<file path="config.mk">
export PLATFORM = ihp-sg13g2
export DESIGN_NAME = mips_cpu_muldiv_flat
export DESIGN_NICKNAME = d
export VERILOG_FILES = /design/src/rtl/mips_cpu_muldiv_if.sv /design/src/rtl/mips_cpu_muldiv.sv /design/src/flat_wrapper.sv
export SDC_FILE = /design/constraint.sdc
export NUM_CORES = 1
export LEC_CHECK = 0
export CAP_MARGIN = 20
export CORE_MARGIN = 30
export CORE_UTILIZATION = 60
export CTS_BUF_LIST = sg13g2_buf_4
export DETAILED_ROUTE_END_ITERATION = 8
export DONT_BUFFER_PORTS = 1
export GPL_TIMING_DRIVEN = 0
export MAX_ROUTING_LAYER = Metal4
export PLACE_DENSITY = 0.86
export SYNTH_ARGS = -nofsm -noshare
export SYNTH_HDL_FRONTEND = slang
export SYNTH_SLANG_ARGS = --single-unit
</file>
<file path="constraint.sdc">
create_clock -name clk -period 2.5 [get_ports clk]
set_input_delay 0.25 -clock clk [delete_from_list [all_inputs] [get_ports clk]]
set_output_delay 0.25 -clock clk [all_outputs]
set_load 0.005 [all_outputs]
</file>
<file path="src/rtl/mips_cpu_muldiv_if.sv">
`default_nettype none
// ============================================================================
//  Module      : mips_cpu_muldiv_if
//  Description : Request/response bundle between the execute stage and the
//                multiply/divide unit.
//                master (core side) drives start/op/a/b and the MTHI/MTLO
//                write port; slave (mips_cpu_muldiv) returns busy/done,
//                div_zero and the architectural HI/LO values.
//  Ports       : start, op[1:0], a, b, hi_wr_en, lo_wr_en, wr_data  (core -> unit)
//                busy, done, div_zero, hi, lo                        (unit -> core)
//  Revision    : 1.0  initial release
// ============================================================================
interface mips_cpu_muldiv_if #(
    parameter int WIDTH = 32
);
    logic             start;
    logic [1:0]       op;
    logic [WIDTH-1:0] a;
    logic [WIDTH-1:0] b;
    logic             hi_wr_en;
    logic             lo_wr_en;
    logic [WIDTH-1:0] wr_data;
    logic             busy;
    logic             done;
    logic             div_zero;
    logic [WIDTH-1:0] hi;
    logic [WIDTH-1:0] lo;

    modport master (
        output start, op, a, b, hi_wr_en, lo_wr_en, wr_data,
        input  busy, done, div_zero, hi, lo
    );

    modport slave (
        input  start, op, a, b, hi_wr_en, lo_wr_en, wr_data,
        output busy, done, div_zero, hi, lo
    );
endinterface
`default_nettype wire

</file>
<file path="src/rtl/mips_cpu_muldiv.sv">
`default_nettype none
// ============================================================================
//  Module      : mips_cpu_muldiv
//  Description : Multi-cycle multiply/divide unit owning the HI/LO registers.
//                Shift-add multiplier and restoring divider working on operand
//                magnitudes; signs are applied in a final FIX cycle.
//                Optional single-cycle array product for MULT/MULTU.
//  Ports       : clk, reset (sync, active high)
//                bus (mips_cpu_muldiv_if.slave): start/op/a/b request,
//                hi_wr_en/lo_wr_en/wr_data (MTHI/MTLO), busy, done,
//                div_zero, hi, lo
//  Revision    : 1.0  initial release
// ============================================================================
module mips_cpu_muldiv #(
    parameter int WIDTH    = 32,
    parameter bit FAST_MUL = 1'b0
) (
    input  wire logic         clk,
    input  wire logic         reset,
    mips_cpu_muldiv_if.slave  bus
);
    localparam int              c_CW   = $clog2(WIDTH) + 1;
    localparam logic [c_CW-1:0] c_LAST = c_CW'(WIDTH - 1);
    localparam logic [c_CW-1:0] c_ONE  = c_CW'(1);

    localparam logic [1:0] c_IDLE = 2'd0;
    localparam logic [1:0] c_CALC = 2'd1;
    localparam logic [1:0] c_FIX  = 2'd2;

    logic [1:0]       r_state, w_next_state;
    logic [c_CW-1:0]  r_count;
    logic             r_is_div, r_neg_q, r_neg_r, r_b_zero;
    // Multiply: {r_hi_work, r_lo_work} is the product accumulator, r_lo_work
    // starts as the multiplier and is shifted out LSB first.
    // Divide: r_hi_work is the partial remainder, r_lo_work starts as the
    // dividend and fills with quotient bits from the right.
    logic [WIDTH-1:0] r_hi_work, r_lo_work, r_opnd;
    logic             r_busy, r_done, r_div_zero;
    logic [WIDTH-1:0] r_hi, r_lo;

    // ---------------- acceptance and operand magnitudes ----------------
    logic             w_accept, w_signed, w_a_neg, w_b_neg, w_is_mul;
    logic [WIDTH-1:0] w_a_mag, w_b_mag;

    assign w_accept = bus.start && (r_state == c_IDLE);
    assign w_signed = ~bus.op[0];
    assign w_is_mul = ~bus.op[1];
    assign w_a_neg  = w_signed & bus.a[WIDTH-1];
    assign w_b_neg  = w_signed & bus.b[WIDTH-1];
    assign w_a_mag  = w_a_neg ? -bus.a : bus.a;
    assign w_b_mag  = w_b_neg ? -bus.b : bus.b;

    logic [2*WIDTH-1:0] w_fast_prod;
    generate
        if (FAST_MUL) begin : g_fast_mul
            assign w_fast_prod = {{WIDTH{1'b0}}, w_a_mag} * {{WIDTH{1'b0}}, w_b_mag};
        end else begin : g_iter_mul
            assign w_fast_prod = '0;
        end
    endgenerate

    // ---------------- iteration datapath ----------------
    logic [WIDTH:0]     w_add, w_shift, w_diff;
    logic [2*WIDTH-1:0] w_prod, w_prod_fix;
    logic [WIDTH-1:0]   w_rem_fix, w_quo_fix;

    assign w_add   = r_lo_work[0] ? ({1'b0, r_hi_work} + {1'b0, r_opnd}) : {1'b0, r_hi_work};
    assign w_shift = {r_hi_work, r_lo_work[WIDTH-1]};
    // Top bit of the (WIDTH+1)-bit difference is the borrow: set means the
    // divisor did not fit and the shifted remainder is restored.
    assign w_diff  = w_shift - {1'b0, r_opnd};

    assign w_prod     = {r_hi_work, r_lo_work};
    assign w_prod_fix = r_neg_q ? -w_prod : w_prod;
    // With b=0 the remainder ends up equal to |a|, so the sign fix restores
    // a exactly; only the quotient needs forcing to all ones.
    assign w_rem_fix  = r_neg_r ? -r_hi_work : r_hi_work;
    assign w_quo_fix  = r_b_zero ? '1 : (r_neg_q ? -r_lo_work : r_lo_work);

    // ---------------- FSM ----------------
    always_ff @(posedge clk) begin
        if (reset) r_state <= c_IDLE;
        else       r_state <= w_next_state;
    end

    always_comb begin
        w_next_state = r_state;
        case (r_state)
            c_IDLE: if (w_accept) w_next_state = (FAST_MUL && w_is_mul) ? c_FIX : c_CALC;
            c_CALC: if (r_count == c_LAST) w_next_state = c_FIX;
            c_FIX:  w_next_state = c_IDLE;
            default: w_next_state = c_IDLE;
        endcase
    end

    // ---------------- datapath and architectural registers ----------------
    always_ff @(posedge clk) begin
        if (reset) begin
            r_count    <= '0;
            r_is_div   <= 1'b0;
            r_neg_q    <= 1'b0;
            r_neg_r    <= 1'b0;
            r_b_zero   <= 1'b0;
            r_hi_work  <= '0;
            r_lo_work  <= '0;
            r_opnd     <= '0;
            r_busy     <= 1'b0;
            r_done     <= 1'b0;
            r_div_zero <= 1'b0;
            r_hi       <= '0;
            r_lo       <= '0;
        end else begin
            r_done <= 1'b0;
            r_busy <= (w_next_state != c_IDLE);
            case (r_state)
                c_IDLE: begin
                    if (w_accept) begin
                        r_is_div   <= bus.op[1];
                        r_neg_q    <= w_a_neg ^ w_b_neg;
                        r_neg_r    <= w_a_neg;
                        r_b_zero   <= bus.op[1] && (bus.b == '0);
                        r_div_zero <= 1'b0;
                        r_count    <= '0;
                        if (bus.op[1]) begin
                            r_hi_work <= '0;
                            r_lo_work <= w_a_mag;
                            r_opnd    <= w_b_mag;
                        end else if (FAST_MUL) begin
                            {r_hi_work, r_lo_work} <= w_fast_prod;
                            r_opnd                 <= w_a_mag;
                        end else begin
                            r_hi_work <= '0;
                            r_lo_work <= w_b_mag;
                            r_opnd    <= w_a_mag;
                        end
                    end else begin
                        // MTHI/MTLO only land when no operation is starting.
                        if (bus.hi_wr_en) r_hi <= bus.wr_data;
                        if (bus.lo_wr_en) r_lo <= bus.wr_data;
                    end
                end
                c_CALC: begin
                    r_count <= r_count + c_ONE;
                    if (r_is_div) begin
                        if (!w_diff[WIDTH]) begin
                            r_hi_work <= w_diff[WIDTH-1:0];
                            r_lo_work <= {r_lo_work[WIDTH-2:0], 1'b1};
                        end else begin
                            r_hi_work <= w_shift[WIDTH-1:0];
                            r_lo_work <= {r_lo_work[WIDTH-2:0], 1'b0};
                        end
                    end else begin
                        {r_hi_work, r_lo_work} <= {w_add, r_lo_work[WIDTH-1:1]};
                    end
                end
                c_FIX: begin
                    r_done <= 1'b1;
                    if (r_is_div) begin
                        r_hi       <= w_rem_fix;
                        r_lo       <= w_quo_fix;
                        r_div_zero <= r_b_zero;
                    end else begin
                        {r_hi, r_lo} <= w_prod_fix;
                    end
                end
                default: ;
            endcase
        end
    end

    assign bus.busy     = r_busy;
    assign bus.done     = r_done;
    assign bus.div_zero = r_div_zero;
    assign bus.hi       = r_hi;
    assign bus.lo       = r_lo;
endmodule
`default_nettype wire

</file>
<file path="src/flat_wrapper.sv">
// flat-port wrapper written by rule: the top's interface ports become plain ports
module mips_cpu_muldiv_flat 
#(
    parameter int WIDTH    = 32,
    parameter bit FAST_MUL = 1'b0
)
  (clk, reset, bus_start, bus_op, bus_a, bus_b, bus_hi_wr_en, bus_lo_wr_en, bus_wr_data, bus_busy, bus_done, bus_div_zero, bus_hi, bus_lo);
  mips_cpu_muldiv_if #(.WIDTH(WIDTH)) bus_i ();
  input  wire logic clk;
  input  wire logic reset;
  input wire logic [$bits(bus_i.start)-1:0] bus_start;
  input wire logic [$bits(bus_i.op)-1:0] bus_op;
  input wire logic [$bits(bus_i.a)-1:0] bus_a;
  input wire logic [$bits(bus_i.b)-1:0] bus_b;
  input wire logic [$bits(bus_i.hi_wr_en)-1:0] bus_hi_wr_en;
  input wire logic [$bits(bus_i.lo_wr_en)-1:0] bus_lo_wr_en;
  input wire logic [$bits(bus_i.wr_data)-1:0] bus_wr_data;
  output wire logic [$bits(bus_i.busy)-1:0] bus_busy;
  output wire logic [$bits(bus_i.done)-1:0] bus_done;
  output wire logic [$bits(bus_i.div_zero)-1:0] bus_div_zero;
  output wire logic [$bits(bus_i.hi)-1:0] bus_hi;
  output wire logic [$bits(bus_i.lo)-1:0] bus_lo;
  assign bus_i.start = bus_start;
  assign bus_i.op = bus_op;
  assign bus_i.a = bus_a;
  assign bus_i.b = bus_b;
  assign bus_i.hi_wr_en = bus_hi_wr_en;
  assign bus_i.lo_wr_en = bus_lo_wr_en;
  assign bus_i.wr_data = bus_wr_data;
  assign bus_busy = bus_i.busy;
  assign bus_done = bus_i.done;
  assign bus_div_zero = bus_i.div_zero;
  assign bus_hi = bus_i.hi;
  assign bus_lo = bus_i.lo;
  mips_cpu_muldiv #(.WIDTH(WIDTH), .FAST_MUL(FAST_MUL)) u_core (.clk(clk), .reset(reset), .bus(bus_i));
endmodule
</file>
<file path="ihp-sg13g2_excerpts/config.mk">
# Some lines of ihp-sg13g2/config.mk
# A value set with ?= is a default, which the design's own settings replace.
export DONT_USE_CELLS += \
sg13g2_lgcp_1 \
sg13g2_sighold \
sg13g2_slgcp_1 \
sg13g2_dfrbp_2
export MIN_ROUTING_LAYER    ?= Metal2
export MAX_ROUTING_LAYER    ?= Metal5
</file>
<file path="ihp-sg13g2_excerpts/tech.lef">
# Some lines of ihp-sg13g2/lef/sg13g2_tech.lef
LAYER Metal2
  TYPE ROUTING ;
  DIRECTION VERTICAL ;
  PITCH 0.48 ;
  WIDTH 0.20 ;
END Metal2
LAYER Metal3
  TYPE ROUTING ;
  DIRECTION HORIZONTAL ;
  PITCH 0.42 ;
  WIDTH 0.20 ;
END Metal3
LAYER Metal4
  TYPE ROUTING ;
  DIRECTION VERTICAL ;
  PITCH 0.48 ;
  WIDTH 0.20 ;
END Metal4
LAYER Metal5
  TYPE ROUTING ;
  DIRECTION HORIZONTAL ;
  PITCH 0.42 ;
  WIDTH 0.20 ;
END Metal5
# Some lines of ihp-sg13g2/lef/sg13g2_stdcell.lef
SITE CoreSite
  CLASS CORE ;
  SIZE 0.48 BY 3.78 ;
END CoreSite
</file>
<file path="ihp-sg13g2_excerpts/setRC.tcl">
# Some lines of ihp-sg13g2/setRC.tcl
# Resistance in kohm and capacitance in pF, per um of wire. Final timing uses extracted values instead.
set_layer_rc -layer Metal2 -resistance 2.53519E-03 -capacitance 1.69121E-04
set_layer_rc -layer Metal3 -resistance 1.54329E-03 -capacitance 1.82832E-04
set_layer_rc -layer Metal4 -resistance 6.31424E-04 -capacitance 1.66454E-04
set_layer_rc -layer Metal5 -resistance 6.84051E-04 -capacitance 8.57431E-05
set_wire_rc -signal -resistance 2.07259E-03 -capacitance 1.73072E-04
set_wire_rc -clock -resistance 2.48603E-03 -capacitance 1.44812E-04
</file>
<file path="ihp-sg13g2_excerpts/cells.lib">
/* Excerpt of the cell library that the flow read, with its values unchanged. It holds, for a
   selection of cell families, the type with the most instances after synthesis of run 1. It also
   covers part of the worst setup path after layout of run 1. Some of that path's arcs have their
   delay table, in full. The other tables are samples, cut to their first index points. Other cells,
   attributes and tables are omitted. */
/* ihp-sg13g2/lib/sg13g2_stdcell_typ_1p20V_25C.lib */
library (sg13g2_stdcell_typ_1p20V_25C) {
  delay_model : table_lookup;
  capacitive_load_unit (1,pf);
  leakage_power_unit : "1pW";
  time_unit : "1ns";
  voltage_unit : "1V";
  nom_temperature : 25;
  nom_voltage : 1.2;
  operating_conditions (sg13g2_stdcell_typ_1p20V_25C) {
    process : 1;
    temperature : 25;
    voltage : 1.2;
  }
  power_lut_template (POWER_7x7ds1) {
    variable_1 : input_transition_time;
    variable_2 : total_output_net_capacitance;
  }
  lu_table_template (TIMING_DELAY_7x7ds1) {
    variable_1 : input_net_transition;
    variable_2 : total_output_net_capacitance;
  }
  cell (sg13g2_a21oi_1) {
    area : 9.072;
    cell_leakage_power : 114.477;
    pin (Y) {
      direction : "output";
      function : "!((A1*A2)+B1)";
      internal_power () {
        related_pin : "B1";
        rise_power (POWER_7x7ds1) {
          index_1 ("0.0186, 0.0966");
          index_2 ("0.001, 0.0234, 0.039");
          values ( \
            "0.00220478, 0.00264468, 0.0026041", \
            "0.00214634, 0.00240001, 0.00244723" \
          );
        }
      }
    }
    pin (A1) {
      direction : "input";
      capacitance : 0.00301392;
    }
    pin (A2) {
      direction : "input";
      capacitance : 0.00304949;
    }
    pin (B1) {
      direction : "input";
      capacitance : 0.00287829;
    }
  }
  cell (sg13g2_buf_8) {
    area : 23.5872;
    pin (X) {
      direction : "output";
      function : "A";
      timing () {
        related_pin : "A";
        timing_sense : positive_unate;
        timing_type : combinational;
        cell_fall (TIMING_DELAY_7x7ds1) {
          index_1 ("0.0186, 0.0966, 0.174, 0.3294, 0.6408, 1.263, 2.5074");
          index_2 ("0.001, 0.1872, 0.312, 0.5184, 0.864, 1.44, 2.4");
          values ( \
            "0.0630408, 0.128584, 0.164302, 0.222447, 0.319423, 0.480942, 0.749679", \
            "0.100198, 0.166951, 0.202729, 0.260967, 0.357986, 0.519298, 0.787991", \
            "0.124937, 0.193854, 0.229647, 0.287936, 0.384826, 0.546217, 0.814808", \
            "0.160674, 0.234479, 0.270332, 0.328381, 0.425315, 0.58644, 0.855168", \
            "0.209615, 0.292884, 0.329405, 0.386781, 0.483137, 0.643491, 0.912004", \
            "0.270826, 0.368124, 0.405768, 0.465241, 0.5607, 0.720198, 0.98756", \
            "0.347584, 0.465706, 0.509064, 0.569767, 0.666411, 0.82741, 1.09411" \
          );
        }
      }
    }
    pin (A) {
      direction : "input";
      capacitance : 0.00856578;
    }
  }
  cell (sg13g2_nand2_1) {
    area : 7.2576;
    cell_leakage_power : 81.2456;
    pin (Y) {
      direction : "output";
      function : "!(A*B)";
    }
    pin (A) {
      direction : "input";
      capacitance : 0.00288593;
    }
    pin (B) {
      direction : "input";
      capacitance : 0.00297812;
    }
  }
  cell (sg13g2_nor2_1) {
    area : 7.2576;
    cell_leakage_power : 82.9235;
    pin (Y) {
      direction : "output";
      function : "!(A+B)";
    }
    pin (A) {
      direction : "input";
      capacitance : 0.00304068;
    }
    pin (B) {
      direction : "input";
      capacitance : 0.00291906;
    }
  }
  cell (sg13g2_nor2_2) {
    area : 10.8864;
    pin (Y) {
      direction : "output";
      function : "!(A+B)";
      timing () {
        related_pin : "A";
        timing_sense : negative_unate;
        timing_type : combinational;
        cell_fall (TIMING_DELAY_7x7ds1) {
          index_1 ("0.0186, 0.0966, 0.174, 0.3294, 0.6408, 1.263, 2.5074");
          index_2 ("0.001, 0.0234, 0.039, 0.0648, 0.108, 0.18, 0.3");
          values ( \
            "0.0236448, 0.0508169, 0.0683908, 0.097183, 0.145152, 0.224997, 0.357875", \
            "0.0488899, 0.091966, 0.11369, 0.145627, 0.195128, 0.275196, 0.407952", \
            "0.0630889, 0.119788, 0.147083, 0.184969, 0.24015, 0.323685, 0.457255", \
            "0.0821447, 0.160538, 0.196736, 0.246165, 0.313683, 0.409898, 0.552432", \
            "0.107761, 0.21851, 0.269656, 0.336558, 0.427792, 0.549322, 0.718819", \
            "0.140389, 0.295625, 0.369342, 0.466302, 0.592059, 0.759088, 0.979223", \
            "0.180284, 0.392225, 0.497334, 0.637543, 0.821696, 1.05597, 1.36156" \
          );
        }
      }
    }
    pin (A) {
      direction : "input";
      capacitance : 0.00580332;
    }
    pin (B) {
      direction : "input";
      capacitance : 0.00560432;
    }
  }
  cell (sg13g2_o21ai_1) {
    area : 9.072;
    pin (Y) {
      direction : "output";
      function : "!((A1+A2)*B1)";
      timing () {
        related_pin : "A2";
        timing_sense : negative_unate;
        timing_type : combinational;
        cell_rise (TIMING_DELAY_7x7ds1) {
          index_1 ("0.0186, 0.0966, 0.174, 0.3294, 0.6408, 1.263, 2.5074");
          index_2 ("0.001, 0.0234, 0.039, 0.0648, 0.108, 0.18, 0.3");
          values ( \
            "0.0584838, 0.216364, 0.323736, 0.501108, 0.797254, 1.29094, 2.11355", \
            "0.0878974, 0.251992, 0.359716, 0.537206, 0.834034, 1.32767, 2.1505", \
            "0.108542, 0.286795, 0.394957, 0.572486, 0.869307, 1.3633, 2.186", \
            "0.138326, 0.351492, 0.466028, 0.646014, 0.942668, 1.43697, 2.25916", \
            "0.182284, 0.454787, 0.590403, 0.787454, 1.09313, 1.58775, 2.4096", \
            "0.246029, 0.602823, 0.773941, 1.01491, 1.36082, 1.8818, 2.7062", \
            "0.341258, 0.812032, 1.03885, 1.34698, 1.78162, 2.39048, 3.28783" \
          );
        }
      }
    }
    pin (A1) {
      direction : "input";
      capacitance : 0.00337155;
    }
    pin (A2) {
      direction : "input";
      capacitance : 0.0033406;
    }
    pin (B1) {
      direction : "input";
      capacitance : 0.00320963;
    }
  }
}
</file>
=== Yosys cells after proc, flatten, opt, wreduce, memory -nomap -nowiden ===
Index checks and enable logic that the tools add are counted.

* Logic and storage cells: 80
* Output and inout bits: 67
* Flip-flop bits (word level): 175
* Input port bits: 103

* $add $sub $neg: 8
* Eq/ne operators: 8
* Reduce and logical (&&, ||, !) cells: 12
* Bitwise gates (word level): 4
* Multiplexer cells: 34

{| class="wikitable"
|+ Operators by type and width
! operator !! number
|-
| 2-to-1 mux 32 bit || 18
|-
| one-hot mux 32 bit (2 select lines) || 4
|-
| negator 32 bit || 4
|-
| 2-to-1 mux 64 bit || 1
|-
| negator 64 bit || 1
|-
| adder 32 x 32 -> 33 bit || 1
|-
| 2-to-1 mux 33 bit || 1
|-
| subtractor 33 x 32 -> 33 bit || 1
|-
| zero test 32 bit || 1
|-
| one-hot mux 6 bit (2 select lines) || 1
|-
| AND reduction 3 bit || 3
|-
| adder 6 x 1 -> 6 bit (second input constant) || 1
|-
| == test 6 x 5 -> 1 bit (second input constant) || 1
|-
| 2-to-1 mux 6 bit || 1
|-
| inequality test 2 bit (second input constant) || 3
|-
| nonzero test 2 bit || 3
|-
| 2-to-1 mux 1 bit || 4
|-
| 2-to-1 mux 2 bit || 2
|-
| inequality test 2 x 1 -> 1 bit (second input constant) || 2
|-
| one-hot mux 2 bit (2 select lines) || 1
|-
| AND reduction 2 bit || 2
|-
| AND 1 bit || 2
|-
| == test 2 x 1 -> 1 bit (second input constant) || 1
|-
| == test 2 bit (second input constant) || 1
|-
| 5 further kinds || 6
|}

=== Depth between registers and ports, before layout ===
Gate-level depths: netlist of run 1.

* Word-level depth: 6
* Gate-level depth with buffers: 20
* Depth with buffers taken out: 14

=== Worst setup path before layout of run 1 ===
Ideal clock, no wire load.

* Path type: in2reg
* From: in bus_b[1]
* To: reg u_core.r_lo_work[30]
* Path slack: 0.212 ns
* Buffers on the path: 3
* Data required time: 2.374 ns
* Stages on the path: 17
* Setup time: 0.126 ns
* Arrival time: 2.162 ns
* Cells stage by stage: buf_8 > nor4_2 > nand4_1 > nor4_2 > nand4_1 > buf_4 > nor4_2 > nand3_1 > or2_1 > buf_4 > nor3_2 > nor2_2 > xor2_1 > mux2_1 > mux2_1 > nand2_2 > a21oi_2

* Word-level cells in the longest chain between the ends: 5

{| class="wikitable"
|+ Ends and longest elaborated chain
! item !! RTL line !! RTL
|-
| start: declaration || flat_wrapper.sv:14 || <nowiki>input wire logic [$bits(bus_i.b)-1:0] bus_b;</nowiki>
|-
| negator 32 bit || mips_cpu_muldiv.sv:51 || <nowiki>assign w_b_mag = w_b_neg ? -bus.b : bus.b;</nowiki>
|-
| 2-to-1 mux 32 bit || mips_cpu_muldiv.sv:51 ||
|-
| 2-to-1 mux 32 bit || mips_cpu_muldiv.sv:124 || <nowiki>if (bus.op[1]) begin</nowiki>
|-
| 2-to-1 mux 32 bit || mips_cpu_muldiv.sv:117 || <nowiki>if (w_accept) begin</nowiki>
|-
| one-hot mux 32 bit (2 select lines) || mips_cpu_muldiv.sv:115 || <nowiki>case (r_state)</nowiki>
|-
| end signal: assignment || mips_cpu_muldiv.sv:126 || <nowiki>r_lo_work <= w_a_mag;</nowiki>
|-
| end signal: assignment || mips_cpu_muldiv.sv:129 || <nowiki>{r_hi_work, r_lo_work} <= w_fast_prod;</nowiki>
|-
| end signal: assignment || mips_cpu_muldiv.sv:133 || <nowiki>r_lo_work <= w_b_mag;</nowiki>
|-
| end: declaration || mips_cpu_muldiv.sv:37 || <nowiki>logic [WIDTH-1:0] r_hi_work, r_lo_work, r_opnd;</nowiki>
|}

No other way between the ends. The select of a mux whose other input is x is not followed.
A chain may end at the register's enable or synchronous reset.

=== Worst setup path in the final report of run 1 ===
* From: reg u_core.r_hi_work[1]
* To: reg u_core.r_hi_work[28]

* Word-level cells in the longest chain between the ends: 4
* Elaborated cells between the ends (all ways): 6
* Classes of those cells: 2 x add/sub; 4 x mux

{| class="wikitable"
|+ Ends and longest elaborated chain
! item !! RTL line !! RTL
|-
| start: declaration || mips_cpu_muldiv.sv:37 ||
|-
| start signal: assignment || mips_cpu_muldiv.sv:129 ||
|-
| start signal: assignment || mips_cpu_muldiv.sv:146 || <nowiki>r_hi_work <= w_diff[WIDTH-1:0];</nowiki>
|-
| start signal: assignment || mips_cpu_muldiv.sv:149 || <nowiki>r_hi_work <= w_shift[WIDTH-1:0];</nowiki>
|-
| subtractor 33 x 32 -> 33 bit or adder 32 x 32 -> 33 bit (tied branches) || mips_cpu_muldiv.sv:71, mips_cpu_muldiv.sv:67 ||
|-
| 2-to-1 mux 32 bit or 2-to-1 mux 33 bit (tied branches) || mips_cpu_muldiv.sv:145, mips_cpu_muldiv.sv:67 ||
|-
| 2-to-1 mux 32 bit * || mips_cpu_muldiv.sv:144 || <nowiki>if (r_is_div) begin</nowiki>
|-
| one-hot mux 32 bit (2 select lines) * || mips_cpu_muldiv.sv:115 ||
|}

Mark *: on every way between the ends. The rest lies on a longest branch, timed or not.

=== Cells and area after synthesis of run 1, for the excerpt's cell types ===
{| class="wikitable"
|+ Instances and area
! library cell !! number !! total area (sq um)
|-
| a21oi_1 || 286 || 2594.6
|-
| nor2_1 || 277 || 2010.4
|-
| nand2_1 || 245 || 1778.1
|-
| o21ai_1 || 199 || 1805.3
|-
| buf_8 || 2 || 47.2
|-
| nor2_2 || 2 || 21.8
|-
| types not in the excerpt (30) || 1303 || 20813.7
|-
| total || 2314 || 29071.1
|}

=== Slew, load and delay along the final worst setup path of run 1 ===
With extracted wires. A load is pins plus wire; the timer also models wire resistance, so a delay can differ from the table's value at that load.

* Path type: reg2reg
* Clock arrival at the launching flip-flop: 0.4141 ns

{| class="wikitable"
|+ Arc by arc
! library cell !! pins !! transitions !! wire delay to the input (ns) !! input slew (ns) !! load capacitance (pF) !! cell delay (ns)
|-
| dfrbpq_2 || CLK -> Q || rise -> fall || 0.0000 || 0.0479 || 0.0166 || 0.2020
|-
| buf_8 || A -> X || fall -> fall || 0.0003 || 0.0383 || 0.0278 || 0.0818
|-
| or2_1 || B -> X || fall -> fall || 0.0005 || 0.0260 || 0.0103 || 0.1158
|-
| a221oi_1 || B1 -> Y || fall -> rise || 0.0001 || 0.0479 || 0.0144 || 0.2259
|-
| nor2_2 || A -> Y || rise -> fall || 0.0002 || 0.2394 || 0.0098 || 0.0968
|-
| buf_1 || A -> X || fall -> fall || 0.0001 || 0.0635 || 0.0067 || 0.0859
|-
| o21ai_1 || B1 -> Y || fall -> rise || 0.0001 || 0.0312 || 0.0120 || 0.0696
|-
| a221oi_1 || B2 -> Y || rise -> fall || 0.0002 || 0.1610 || 0.0100 || 0.1423
|-
| a221oi_1 || C1 -> Y || fall -> rise || 0.0001 || 0.1188 || 0.0043 || 0.1209
|-
| buf_2 || A -> X || rise -> rise || 0.0000 || 0.1320 || 0.0269 || 0.1448
|-
| a221oi_1 || B2 -> Y || rise -> fall || 0.0009 || 0.0670 || 0.0086 || 0.1020
|-
| buf_2 || A -> X || fall -> fall || 0.0001 || 0.1183 || 0.0165 || 0.1253
|-
| or4_1 || A -> X || fall -> fall || 0.0002 || 0.0398 || 0.0176 || 0.2576
|-
| buf_4 || A -> X || fall -> fall || 0.0004 || 0.0908 || 0.0124 || 0.1050
|-
| a21oi_2 || A1 -> Y || fall -> rise || 0.0002 || 0.0266 || 0.0224 || 0.1086
|-
| a221oi_1 || A1 -> Y || rise -> fall || 0.0005 || 0.1271 || 0.0046 || 0.1152
|-
| buf_2 || A -> X || fall -> fall || 0.0000 || 0.0910 || 0.0272 || 0.1304
|-
| xnor2_1 || B -> Y || fall -> fall || 0.0002 || 0.0546 || 0.0047 || 0.1020
|-
| nor2_1 || B -> Y || fall -> rise || 0.0000 || 0.0550 || 0.0059 || 0.0763
|-
| xnor2_1 || B -> Y || rise -> fall || 0.0000 || 0.0729 || 0.0072 || 0.0879
|-
| o21ai_1 || A2 -> Y || fall -> rise || 0.0001 || 0.0749 || 0.0059 || 0.1156
|}

* Arrival time: 3.0305 ns
* Data required time: 2.7791 ns
* Path slack: -0.2514 ns

==> results of run 1 <==
registers in the layout, indices dropped and copies added (netlist names), 2 cells and up:
name,flops
u_core.bus.lo,32
u_core.r_state,2
u_core.bus.hi,32
u_core.r_count,6
u_core.r_hi_work,32
u_core.r_lo_work,32
u_core.r_opnd,32
cells by family (layout without fill, tap and decap cells):
group	Yosys count	after routing
AOI/OAI and AO/OA	614	614
and+or+nand+nor	850	850
other	1	175
xor gates and xnor gates	237	237
muxes	62	62
buffers and inverters	375	718
DFF	175	175
power by group:
group	total (W)	internal, W	switching (W)
sequential	0.00404	0.00397	0.0000723
clock	0.00157	0.000738	0.000832
combinational	0.00193	0.000751	0.00118
total	0.00754	0.00546	0.00209
placed cells by master (no fill, tap or decap), types with 28 or more instances in the layout:
master / count
a21o_1: 32
a21oi_1: 250
a21oi_2: 38
a221oi_1: 66
a22oi_1: 28
and2_1: 40
buf_1: 458
buf_2: 40
buf_4: 63
buf_8: 35
dfrbpq_1: 150
inv_1: 93
mux2_1: 62
nand2_1: 237
nand2b_1: 57
nand3_1: 42
nor2_1: 244
nor2_2: 35
nor2b_1: 35
nor3_1: 37
o21ai_1: 199
or2_1: 28
tiehi: 175
xnor2_1: 163
xor2_1: 74
layer usage:
metal   part of all wire  up-vias  track usage
Metal2              0.42     9027        0.363
Metal3              0.41     2270        0.222
Metal1                 -     8699            -
Metal5                 0        -            -
Metal4              0.18        0       0.0419
worst min-delay path, delay by kind of cell:
| kind | cells | cell delay (ns) |
|---|---|---|
| simple gates | 1 | 0.03 |
| compound gates | 2 | 0.12 |
| buf+inv | 1 | 0.02 |
stage by stage:
stage	std cells	setup WS (ns)	area, µm²	total power (W)	setup TNS [ns]
after floorplan	2488	0.212	30300	0.00518	0
after global placement	2488	-0.251	30300	0.00554	-6.81
after detailed placement	2642	-0.612	31500	0.00567	-20.90
after CTS	2777	-0.0611	33700	0.00728	-0.310
after global routing	2831	-0.389	34700	0.00774	-11.28
final	2831	-0.251	34700	0.00754	-4.93
synthesized netlist by cell type (45+ instances only):
cell type,n
a21oi_1,286
nor2_1,277
nand2_1,245
buf_1,232
o21ai_1,199
dfrbpq_1,175
xnor2_1,163
inv_1,86
xor2_1,74
a221oi_1,66
mux2_1,62
nand2b_1,57
nor3_1,46
buf_2,45
how the worst min path moves through the flow:
stage,start,to,slack (ns),cells past startpoint
6_report,bus_wr_data[19],u_core.bus.lo[19]$_SDFFE_PP0P_,0.05,4
5_1_grt,bus_wr_data[19],u_core.bus.lo[19]$_SDFFE_PP0P_,0.01,4
4_1_cts,bus_wr_data[11],u_core.bus.hi[11]$_SDFFE_PP0P_,0.006,2
3_5_place_dp,u_core.r_count[5]$_SDFFE_PP0P_,u_core.r_state[1]$_SDFF_PP0_,0.27,1
3_3_place_gp,u_core.r_count[5]$_SDFFE_PP0P_,u_core.r_state[1]$_SDFF_PP0_,0.26,1
2_1_floorplan,u_core.r_count[5]$_SDFFE_PP0P_,u_core.r_state[1]$_SDFF_PP0_,0.25,1
timing repair:
action,4_1_cts,5_1_grt
hold buffers,11,3
setup buffers,87,71
endpoints found under the hold margin,11,3
gates resized for setup,157,116
pin swaps,57,101
setup endpoints to repair,58,59
cell type report:
type | instances | area share
buffer | 255 | 0.0632
sequential | 175 | 0.249
clock buffer | 49 | 0.0205
clock inverter | 15 | 0.00236
timing repair buffer | 313 | 0.0886
tie | 175 | 0.0366
multi-input combinational | 1763 | 0.526
inverter | 86 | 0.0140
==> run metrics, run 1 <==
Worst R2R Start u_core.r_hi_work[1]$_SDFFE_PP0P_; Clock Path Buffers 3; mux contribution to synthesized area 0.0387; Crit. End Element flip-flop; fin crit period 2.75 ns; first-pass GRT wire length 134 mm; Synth Cell Area 0.0291 mm²; critical path fanouts, max 5; # setup viols final 45; RSZ-0062 raised after global routing true; share of cells above drive strength 1 0.103; CP Data Required Time 2.78 ns; area delta synth->final 19.2%; Taps Inserted 0; post-synth top area share 0.295; Top delay family on crit path compound AO/OA/AOI/OAI gates; Buf+Inv Stages, Crit Path 6; worst hold margin 0.0494 ns; Vias/cell 7.06; FF+latch count, synth 175; failing checks max-fanout violations, negative setup slack; register area 0.00862 mm²; FMAX 0.363 GHz; HPWL after detailed placement 73.0 mm; antenna cell count 0; Worst VDD drop 0.00885 V; number of detailed-route iterations in the first pass 5; post-layout util 0.719; Total Routing Usage GR 0.210; Syn. warnings 1; Slew Viols, Final 0; Final Hold Fails 0; max-fanout violation count 1; status finished with violations; H-tree levels 5; Reg2Reg Capture Point u_core.r_hi_work[28]$_SDFFE_PP0P_; Reg clk slew, reported paths 0.06 ns; worst setup path end u_core.r_hi_work[28]$_SDFFE_PP0P_; Arrival @ worst endpoint 3.03 ns; CTS tree built; drt total wl 96.5 mm; xor/xnor share of the synthesized area 0.118; syn_area_per_cell 12.6 µm²; Clock Tree Root buf_4; slowest CP cell or4_1; Die W 280 µm; clk_skew 0.0287 ns; post-synthesis simple-gate area fraction 0.243; vias in the first global route 17.6k; die height 280 µm; Metal4 WL 17.2 mm; Mapped Cells 2314; max incr delay on CP 0.26 ns; top post-synthesis cells by area dfrbpq_1, a21oi_1, xnor2_1, nor2_1, o21ai_1; Slew HR 0.824; complex-gate fraction of the synthesized area 0.210; post-synth top area cell dfrbpq_1; multi-input logic area 0.0182 mm²; GPL Wtd Cong 0.709; leakage power 1070 nW; type of the worst min-delay path in -> reg; Max-Cap Viols 0; power per standard cell area 218 mW/mm²; largest family of logic cells by synthesized area simple AND/OR/NAND/NOR gates; crit start category flip-flop; DRT iter0 DRCs 2091; Num CTS Buffers 49; initial antenna violation count 0; worst setup margin -0.251 ns; sequential area share after synthesis 0.295; critical path class reg -> reg; # clock sinks 175; Cell Chain, Critical Path buf_8 > or2_1 > a221oi_1 > nor2_2 > buf_1 > o21ai_1 > a221oi_1 > a221oi_1 > buf_2 > a221oi_1 > buf_2 > or4_1 > buf_4 > a21oi_2 > a221oi_1 > buf_2 > xnor2_1 > nor2_1 > xnor2_1 > o21ai_1; Worst Reg2Reg Path Length in Cells 20; DR WL/cell 34.1 µm; routed length on Metal2 40.2 mm; post-route antenna net violation count 0; I/O pins 170; largest net degree at the start of global routing 17; R2R setup slack -0.25 ns; Metal3 Routed Length 39.1 mm; DRC 0; part of the cycle the worst path needs 1.10; Core ar. 0.0482 mm²; via count 20.0k; Crit path top cell by count a221oi_1; effective utilization at floorplan 0.603; number of fill cells 2193; nets 2921; Top FF cell, synth dfrbpq_1; Worst-Skew Late Latency 0.43 ns; CP Launch Point u_core.r_hi_work[1]$_SDFFE_PP0P_; critical path depth 20; IO buf count 0; DIE AREA 0.0785 mm²; Worst-Margin Slew 0.440 ns; row cnt 58; total gr overflow 0; Netlist cell types 36
No activity file was read; power rests on OpenSTA's default activity.
==> run 2: changes to the inputs <==
--- a/config.mk
+++ b/config.mk
@@ -7,13 +7,14 @@
 export LEC_CHECK = 0
 export CAP_MARGIN = 20
 export CORE_MARGIN = 30
-export CORE_UTILIZATION = 60
+export CORE_UTILIZATION = 45
 export CTS_BUF_LIST = sg13g2_buf_4
 export DETAILED_ROUTE_END_ITERATION = 8
 export DONT_BUFFER_PORTS = 1
 export GPL_TIMING_DRIVEN = 0
 export MAX_ROUTING_LAYER = Metal4
-export PLACE_DENSITY = 0.86
+export PLACE_DENSITY = 0.69
+export SETUP_SLACK_MARGIN = 0.3
 export SYNTH_ARGS = -nofsm -noshare
 export SYNTH_HDL_FRONTEND = slang
 export SYNTH_SLANG_ARGS = --single-unit
==> run 2 against run 1 <==
Compared with the run above: the flow still finishes with violations (max-fanout violations, negative setup slack); utilization decreased by 17 points; maximum frequency decreased by 11%; clock-buffer cell count unchanged; critical endpoint is now u_core.r_hi_work[2]$_SDFFE_PP0P_; largest cell class unchanged.
==> run metrics, run 2 (synthesis results as in run 1) <==
status finished with violations; failing checks max-fanout violations, negative setup slack; Arrival @ worst endpoint 3.39 ns; Buf+Inv Stages, Crit Path 26; Core ar. 0.0643 mm²; crit start category flip-flop; GPL Wtd Cong 0.672; Num CTS Buffers 49; Finished Layout Cells 2861; clk_skew 0.0287 ns; most common cell after layout, fill and taps aside buf_1; fin crit period 3.09 ns; Crit path top cell by count buf_1; Worst Reg2Reg Path Length in Cells 35; worst hold margin 0.0497 ns; Total Routing Usage GR 0.170; nets 2951; CTS tree built; max incr delay on CP 0.20 ns; Taps Inserted 0; max-fanout violation count 1; power per standard cell area 214 mW/mm²; part of the cycle the worst path needs 1.24; leakage power 1990 nW; Crit. End Element flip-flop; vias in the first global route 17.5k; Die W 314 µm; effective utilization at floorplan 0.452; hold path endpoint u_core.bus.lo[7]$_SDFFE_PP0P_; # clock sinks 175; total gr overflow 0; worst setup margin -0.591 ns; DR WL/cell 33.8 µm; antenna cell count 0; critical path fanouts, max 6; via count 18.8k; number of detailed-route iterations in the first pass 6; die height 314 µm; slowest CP cell dfrbpq_1; row cnt 67; first-pass GRT wire length 136 mm; Slew HR 0.843; Reg clk slew, reported paths 0.06 ns; Worst R2R Start u_core.r_hi_work[1]$_SDFFE_PP0P_; HPWL after detailed placement 76.9 mm; H-tree levels 5; largest net degree at the start of global routing 17; type of the worst min-delay path in -> reg; # setup viols final 35; CP Data Required Time 2.80 ns; DIE AREA 0.0987 mm²; Worst Hold Path Cells 4; Worst-Skew Late Latency 0.42 ns; Worst VDD drop 0.00482 V; DRT iter0 DRCs 1905; Top delay family on crit path buffers and inverters; Final Hold Fails 0; DRC 0; RSZ-0062 raised after global routing true; most frequent cells in the layout buf_1, nor2_1, a21oi_1; Vias/cell 6.59; placed instance count 2642; I/O pins 170; Clock Tree Root buf_4; FMAX 0.324 GHz; area delta synth->final 21.1%; Clock Path Buffers 3; R2R setup slack -0.59 ns; Worst-Margin Slew 0.393 ns; initial antenna violation count 0; critical path class reg -> reg; Reg2Reg Capture Point u_core.r_hi_work[2]$_SDFFE_PP0P_; drt total wl 96.6 mm; share of cells above drive strength 1 0.111; Slew Viols, Final 0; IO buf count 0; hold_sp bus_wr_data[7]; Final TNS setup -7.74 ns; post-route antenna net violation count 0; Max-Cap Viols 0
run 2: cell types whose count changed in the layout (fill, tap and decap cells not counted), moves of 12 or more:
| cell | before | now |
|---|---|---|
| nor2_2 | 35 | 23 |
| dfrbpq_2 | 25 | 4 |
| nor2_1 | 244 | 256 |
| buf_2 | 40 | 77 |
| dfrbpq_1 | 150 | 171 |
| buf_1 | 458 | 433 |
run 2: power breakdown:
group / internal [W] / switching [W]
logic: 0.000783 / 0.00117
registers: 0.00396 / 0.0000530
clock network: 0.000738 / 0.000818
total: 0.00548 / 0.00204
run 2: how the worst max path moves through the flow:
stage	from	to	slack, ns	depth (start not counted)
final	u_core.r_hi_work[1]$_SDFFE_PP0P_	u_core.r_hi_work[2]$_SDFFE_PP0P_	-0.59	35
after global routing	u_core.r_hi_work[1]$_SDFFE_PP0P_	u_core.r_hi_work[2]$_SDFFE_PP0P_	-0.69	35
after CTS	u_core.r_opnd[11]$_SDFFE_PP0P_	u_core.r_hi_work[28]$_SDFFE_PP0P_	-0.26	21
after detailed placement	u_core.r_hi_work[0]$_SDFFE_PP0P_	u_core.r_hi_work[30]$_SDFFE_PP0P_	-0.62	22
after global placement	u_core.r_hi_work[16]$_SDFFE_PP0P_	u_core.r_hi_work[28]$_SDFFE_PP0P_	-0.33	19
after floorplan	bus_b[1]	u_core.r_lo_work[30]$_SDFFE_PP0P_	0.21	17
run 2: cell type report:
| class | instances | area [µm²] |
|---|---|---|
| fillers | 3732 | 29100 |
| multi-input cells | 1763 | 18200 |
| flip-flops and latches | 175 | 8580 |
| clock inverters | 15 | 81.6 |
| repair buffers | 309 | 3190 |
| plain buffers | 289 | 2630 |
| inverters | 86 | 479 |
| clock buffers | 49 | 711 |
| tie cells | 175 | 1270 |
run 2: worst register-to-register path, delay by kind of cell, from the launching register on:
kind	cells	stage delay [ns]
AOI/OAI and AO/OA	3	0.33
xor gates and xnor gates	2	0.21
buffers and inverters	26	1.88
DFF	1	0.20
and+or+nand+nor	4	0.33
run 2: layer usage:
metal	global-route usage	vias to the layer above	wire length, µm
Metal5	-	-	0
Metal4	0.0210	0	11900
Metal3	0.188	1438	40500
Metal2	0.297	8644	44200
Metal1	-	8764	-
run 2: timing repair:
| action | CTS | global route |
|---|---|---|
| pin swaps | 103 | 72 |
| resized for setup | 176 | 80 |
| setup endpoints to repair | 82 | 98 |
| endpoints found under the hold margin | 13 | 3 |
| hold buffers | 13 | 3 |
| setup buffers | 99 | 40 |
run 2: per-stage QoR:
step / total power [W] / worst slack, ns / utilization / cell area, µm²
2_1_floorplan: 0.00519 / 0.212 / - / 30500
3_3_place_gp: 0.00559 / -0.328 / 0.474 / 30500
3_5_place_dp: 0.00570 / -0.617 / 0.492 / 31600
4_1_cts: 0.00739 / -0.260 / 0.535 / 34400
5_1_grt: 0.00779 / -0.694 / 0.547 / 35200
6_report: 0.00753 / -0.591 / 0.547 / 35200
==> run 3: changes to the inputs <==
--- a/config.mk
+++ b/config.mk
@@ -13,7 +13,7 @@
 export DONT_BUFFER_PORTS = 1
 export GPL_TIMING_DRIVEN = 0
 export MAX_ROUTING_LAYER = Metal4
-export PLACE_DENSITY = 0.69
+export PLACE_DENSITY = 0.66
 export SETUP_SLACK_MARGIN = 0.3
 export SYNTH_ARGS = -nofsm -noshare
 export SYNTH_HDL_FRONTEND = slang
==> constraint.sdc (replaced) <==
create_clock -name clk -period 3.62 [get_ports clk]
set_input_delay 0.362 -clock clk [delete_from_list [all_inputs] [get_ports clk]]
set_output_delay 0.362 -clock clk [all_outputs]
set_load 0.005 [all_outputs]
==> run 3 against run 2 <==
Compared with the run above: clock power is 31% lower; critical path type unchanged; the flow finishes with violations (max-fanout violations); largest power group unchanged; clock skew is 0.012 ns lower; sequential power is 31% lower.
==> run metrics, run 3 (synthesis results as in run 1) <==
Final TNS setup 0 ns; Final Hold Fails 0; Slew Viols, Final 0; RSZ-0062 raised after global routing false; Reg clk slew, reported paths 0.05 ns; drt total wl 91.9 mm; via count 17.9k; GR Layer Usage Metal2 0.291; placed instance count 2642; failing checks max-fanout violations; Slew HR 0.833; # clock sinks 175; CTS tree built; clk_skew 0.0169 ns; largest net degree at the start of global routing 17; IO buf count 0; Total Routing Usage GR 0.165; GPL Wtd Cong 0.659; Die W 314 µm; Max-Cap Viols 0; HPWL after detailed placement 77.1 mm; routed length on Metal2 43.5 mm; antenna cell count 0; max-fanout violation count 1; first-pass GRT wire length 132 mm; Finished Layout Cells 2707; effective utilization at floorplan 0.452; type of the worst min-delay path in -> reg; grt peak-use layer Metal2; Clock Tree Root buf_4; critical path class reg -> reg; Taps Inserted 0; H-tree levels 5; power per standard cell area 155 mW/mm²; Cell Chain, Critical Path buf_2 > buf_1 > xnor2_1 > nor3_1 > nand4_1 > a21o_1 > a221oi_1 > a221oi_1 > a221oi_1 > buf_1 > or4_1 > buf_2 > nand3_1 > buf_2 > a221oi_1 > buf_2 > a21oi_1 > or4_1 > a21oi_1 > o21ai_1; Clock Power Share 0.214; die height 314 µm; share of cells above drive strength 1 0.0462; vias in the first global route 16.7k; max incr delay on CP 0.22 ns; area delta synth->final 11.0%; CP Data Required Time 3.93 ns; Core ar. 0.0643 mm²; Vias/cell 6.61; Metal4 WL 7.94 mm; Int Pwr 0.00366 W; most common cell after layout, fill and taps aside buf_1; critical path fanouts, max 8; Worst-Skew Late Latency 0.43 ns; # setup viols final 0; DIE AREA 0.0987 mm²; Worst VDD drop 0.00438 V; DR WL/cell 34.0 µm; nets 2797; leakage power 2090 nW; GRT Metal4 Usage 0.00557; initial antenna violation count 0; FMAX 0.327 GHz; Net Sw Frac 0.267; GR Layer Usage Metal3 0.191; fin crit period 3.06 ns; I/O pins 170; DRT iter0 DRCs 1584; hold-fix buffers at CTS 0; Metal3 Routed Length 40.5 mm; row cnt 67; Num CTS Buffers 49; Arrival @ worst endpoint 3.37 ns; most frequent cells in the layout buf_1, a21oi_1, nor2_1; post-route antenna net violation count 0; Worst-Margin Slew 0.418 ns; Net Switching 0.00134 W; Clock Path Buffers 3; Seq pwr share 0.554; part of the cycle the worst path needs 0.845; status finished with violations; total gr overflow 0; logic gate share of total power 0.232; Crit. End Element flip-flop; number of detailed-route iterations in the first pass 5; slowest CP cell buf_1; DRC 0; crit start category flip-flop
run 3: worst paths after layout:
path | from | endpoint | slack (ns) | cells past startpoint
hold / removal | bus_wr_data[13] | u_core.bus.hi[13]$_SDFFE_PP0P_ | 0.09 | 2
setup / recovery | u_core.r_opnd[13]$_SDFFE_PP0P_ | u_core.r_hi_work[29]$_SDFFE_PP0P_ | 0.56 | 20
hold reg to reg | u_core.r_count[5]$_SDFFE_PP0P_ | u_core.r_state[1]$_SDFF_PP0_ | 0.27 | 1
setup reg to reg | u_core.r_opnd[13]$_SDFFE_PP0P_ | u_core.r_hi_work[29]$_SDFFE_PP0P_ | 0.56 | 20
run 3: repair_timing:
action	in CTS	in global routing
setup buffers	0	1
resized for setup	0	6
endpoints found under the setup margin	0	26
run 3: routing by layer:
| metal | vias to the layer above | part of all wire |
|---|---|---|
| Metal3 | 1080 | 0.44 |
| Metal1 | 8448 | - |
| Metal4 | 0 | 0.086 |
| Metal5 | - | 0 |
| Metal2 | 8367 | 0.47 |
run 3: worst max-delay path, delay by kind of cell (launching register included):
family	cells	cell delay (ns)
compound gates	8	1.04
buf+inv	6	0.82
simple gates	5	0.80
flops	1	0.18
xor+xnor	1	0.13
run 3: stage by stage:
| stage | setup WS, ns | hold WS [ns] | total power (W) | instance area [µm²] | utilization |
|---|---|---|---|---|---|
| floorplan | 1.22 | 0.250 | 0.00358 | 30300 | - |
| CTS | 0.373 | 0.0596 | 0.00497 | 32200 | 0.501 |
| global placement | 0.786 | 0.259 | 0.00386 | 30300 | 0.472 |
| detailed placement | 0.392 | 0.269 | 0.00393 | 31500 | 0.489 |
| global route | 0.324 | 0.0212 | 0.00519 | 32300 | 0.502 |
| finish | 0.562 | 0.0885 | 0.00500 | 32300 | 0.502 |
run 3: area by class of cell:
| cell class | count | area (µm²) |
|---|---|---|
| clock buffers | 49 | 711 |
| flip-flops and latches | 175 | 8570 |
| multi-input cells | 1763 | 17700 |
| inverters | 86 | 468 |
| clock inverters | 15 | 81.6 |
| tie cells | 175 | 1270 |
| repair buffers | 155 | 1140 |
| fillers | 3998 | 32000 |
| plain buffers | 289 | 2280 |
run 3: power groups by stage:
stage                     combinational, W  clock, W  sequential, W
after global routing               0.00126   0.00116        0.00277
after floorplan                   0.000786         0        0.00279
final                              0.00116   0.00107        0.00277
after CTS                          0.00113   0.00107        0.00277
after global placement             0.00105         0        0.00281
after detailed placement           0.00112         0        0.00281
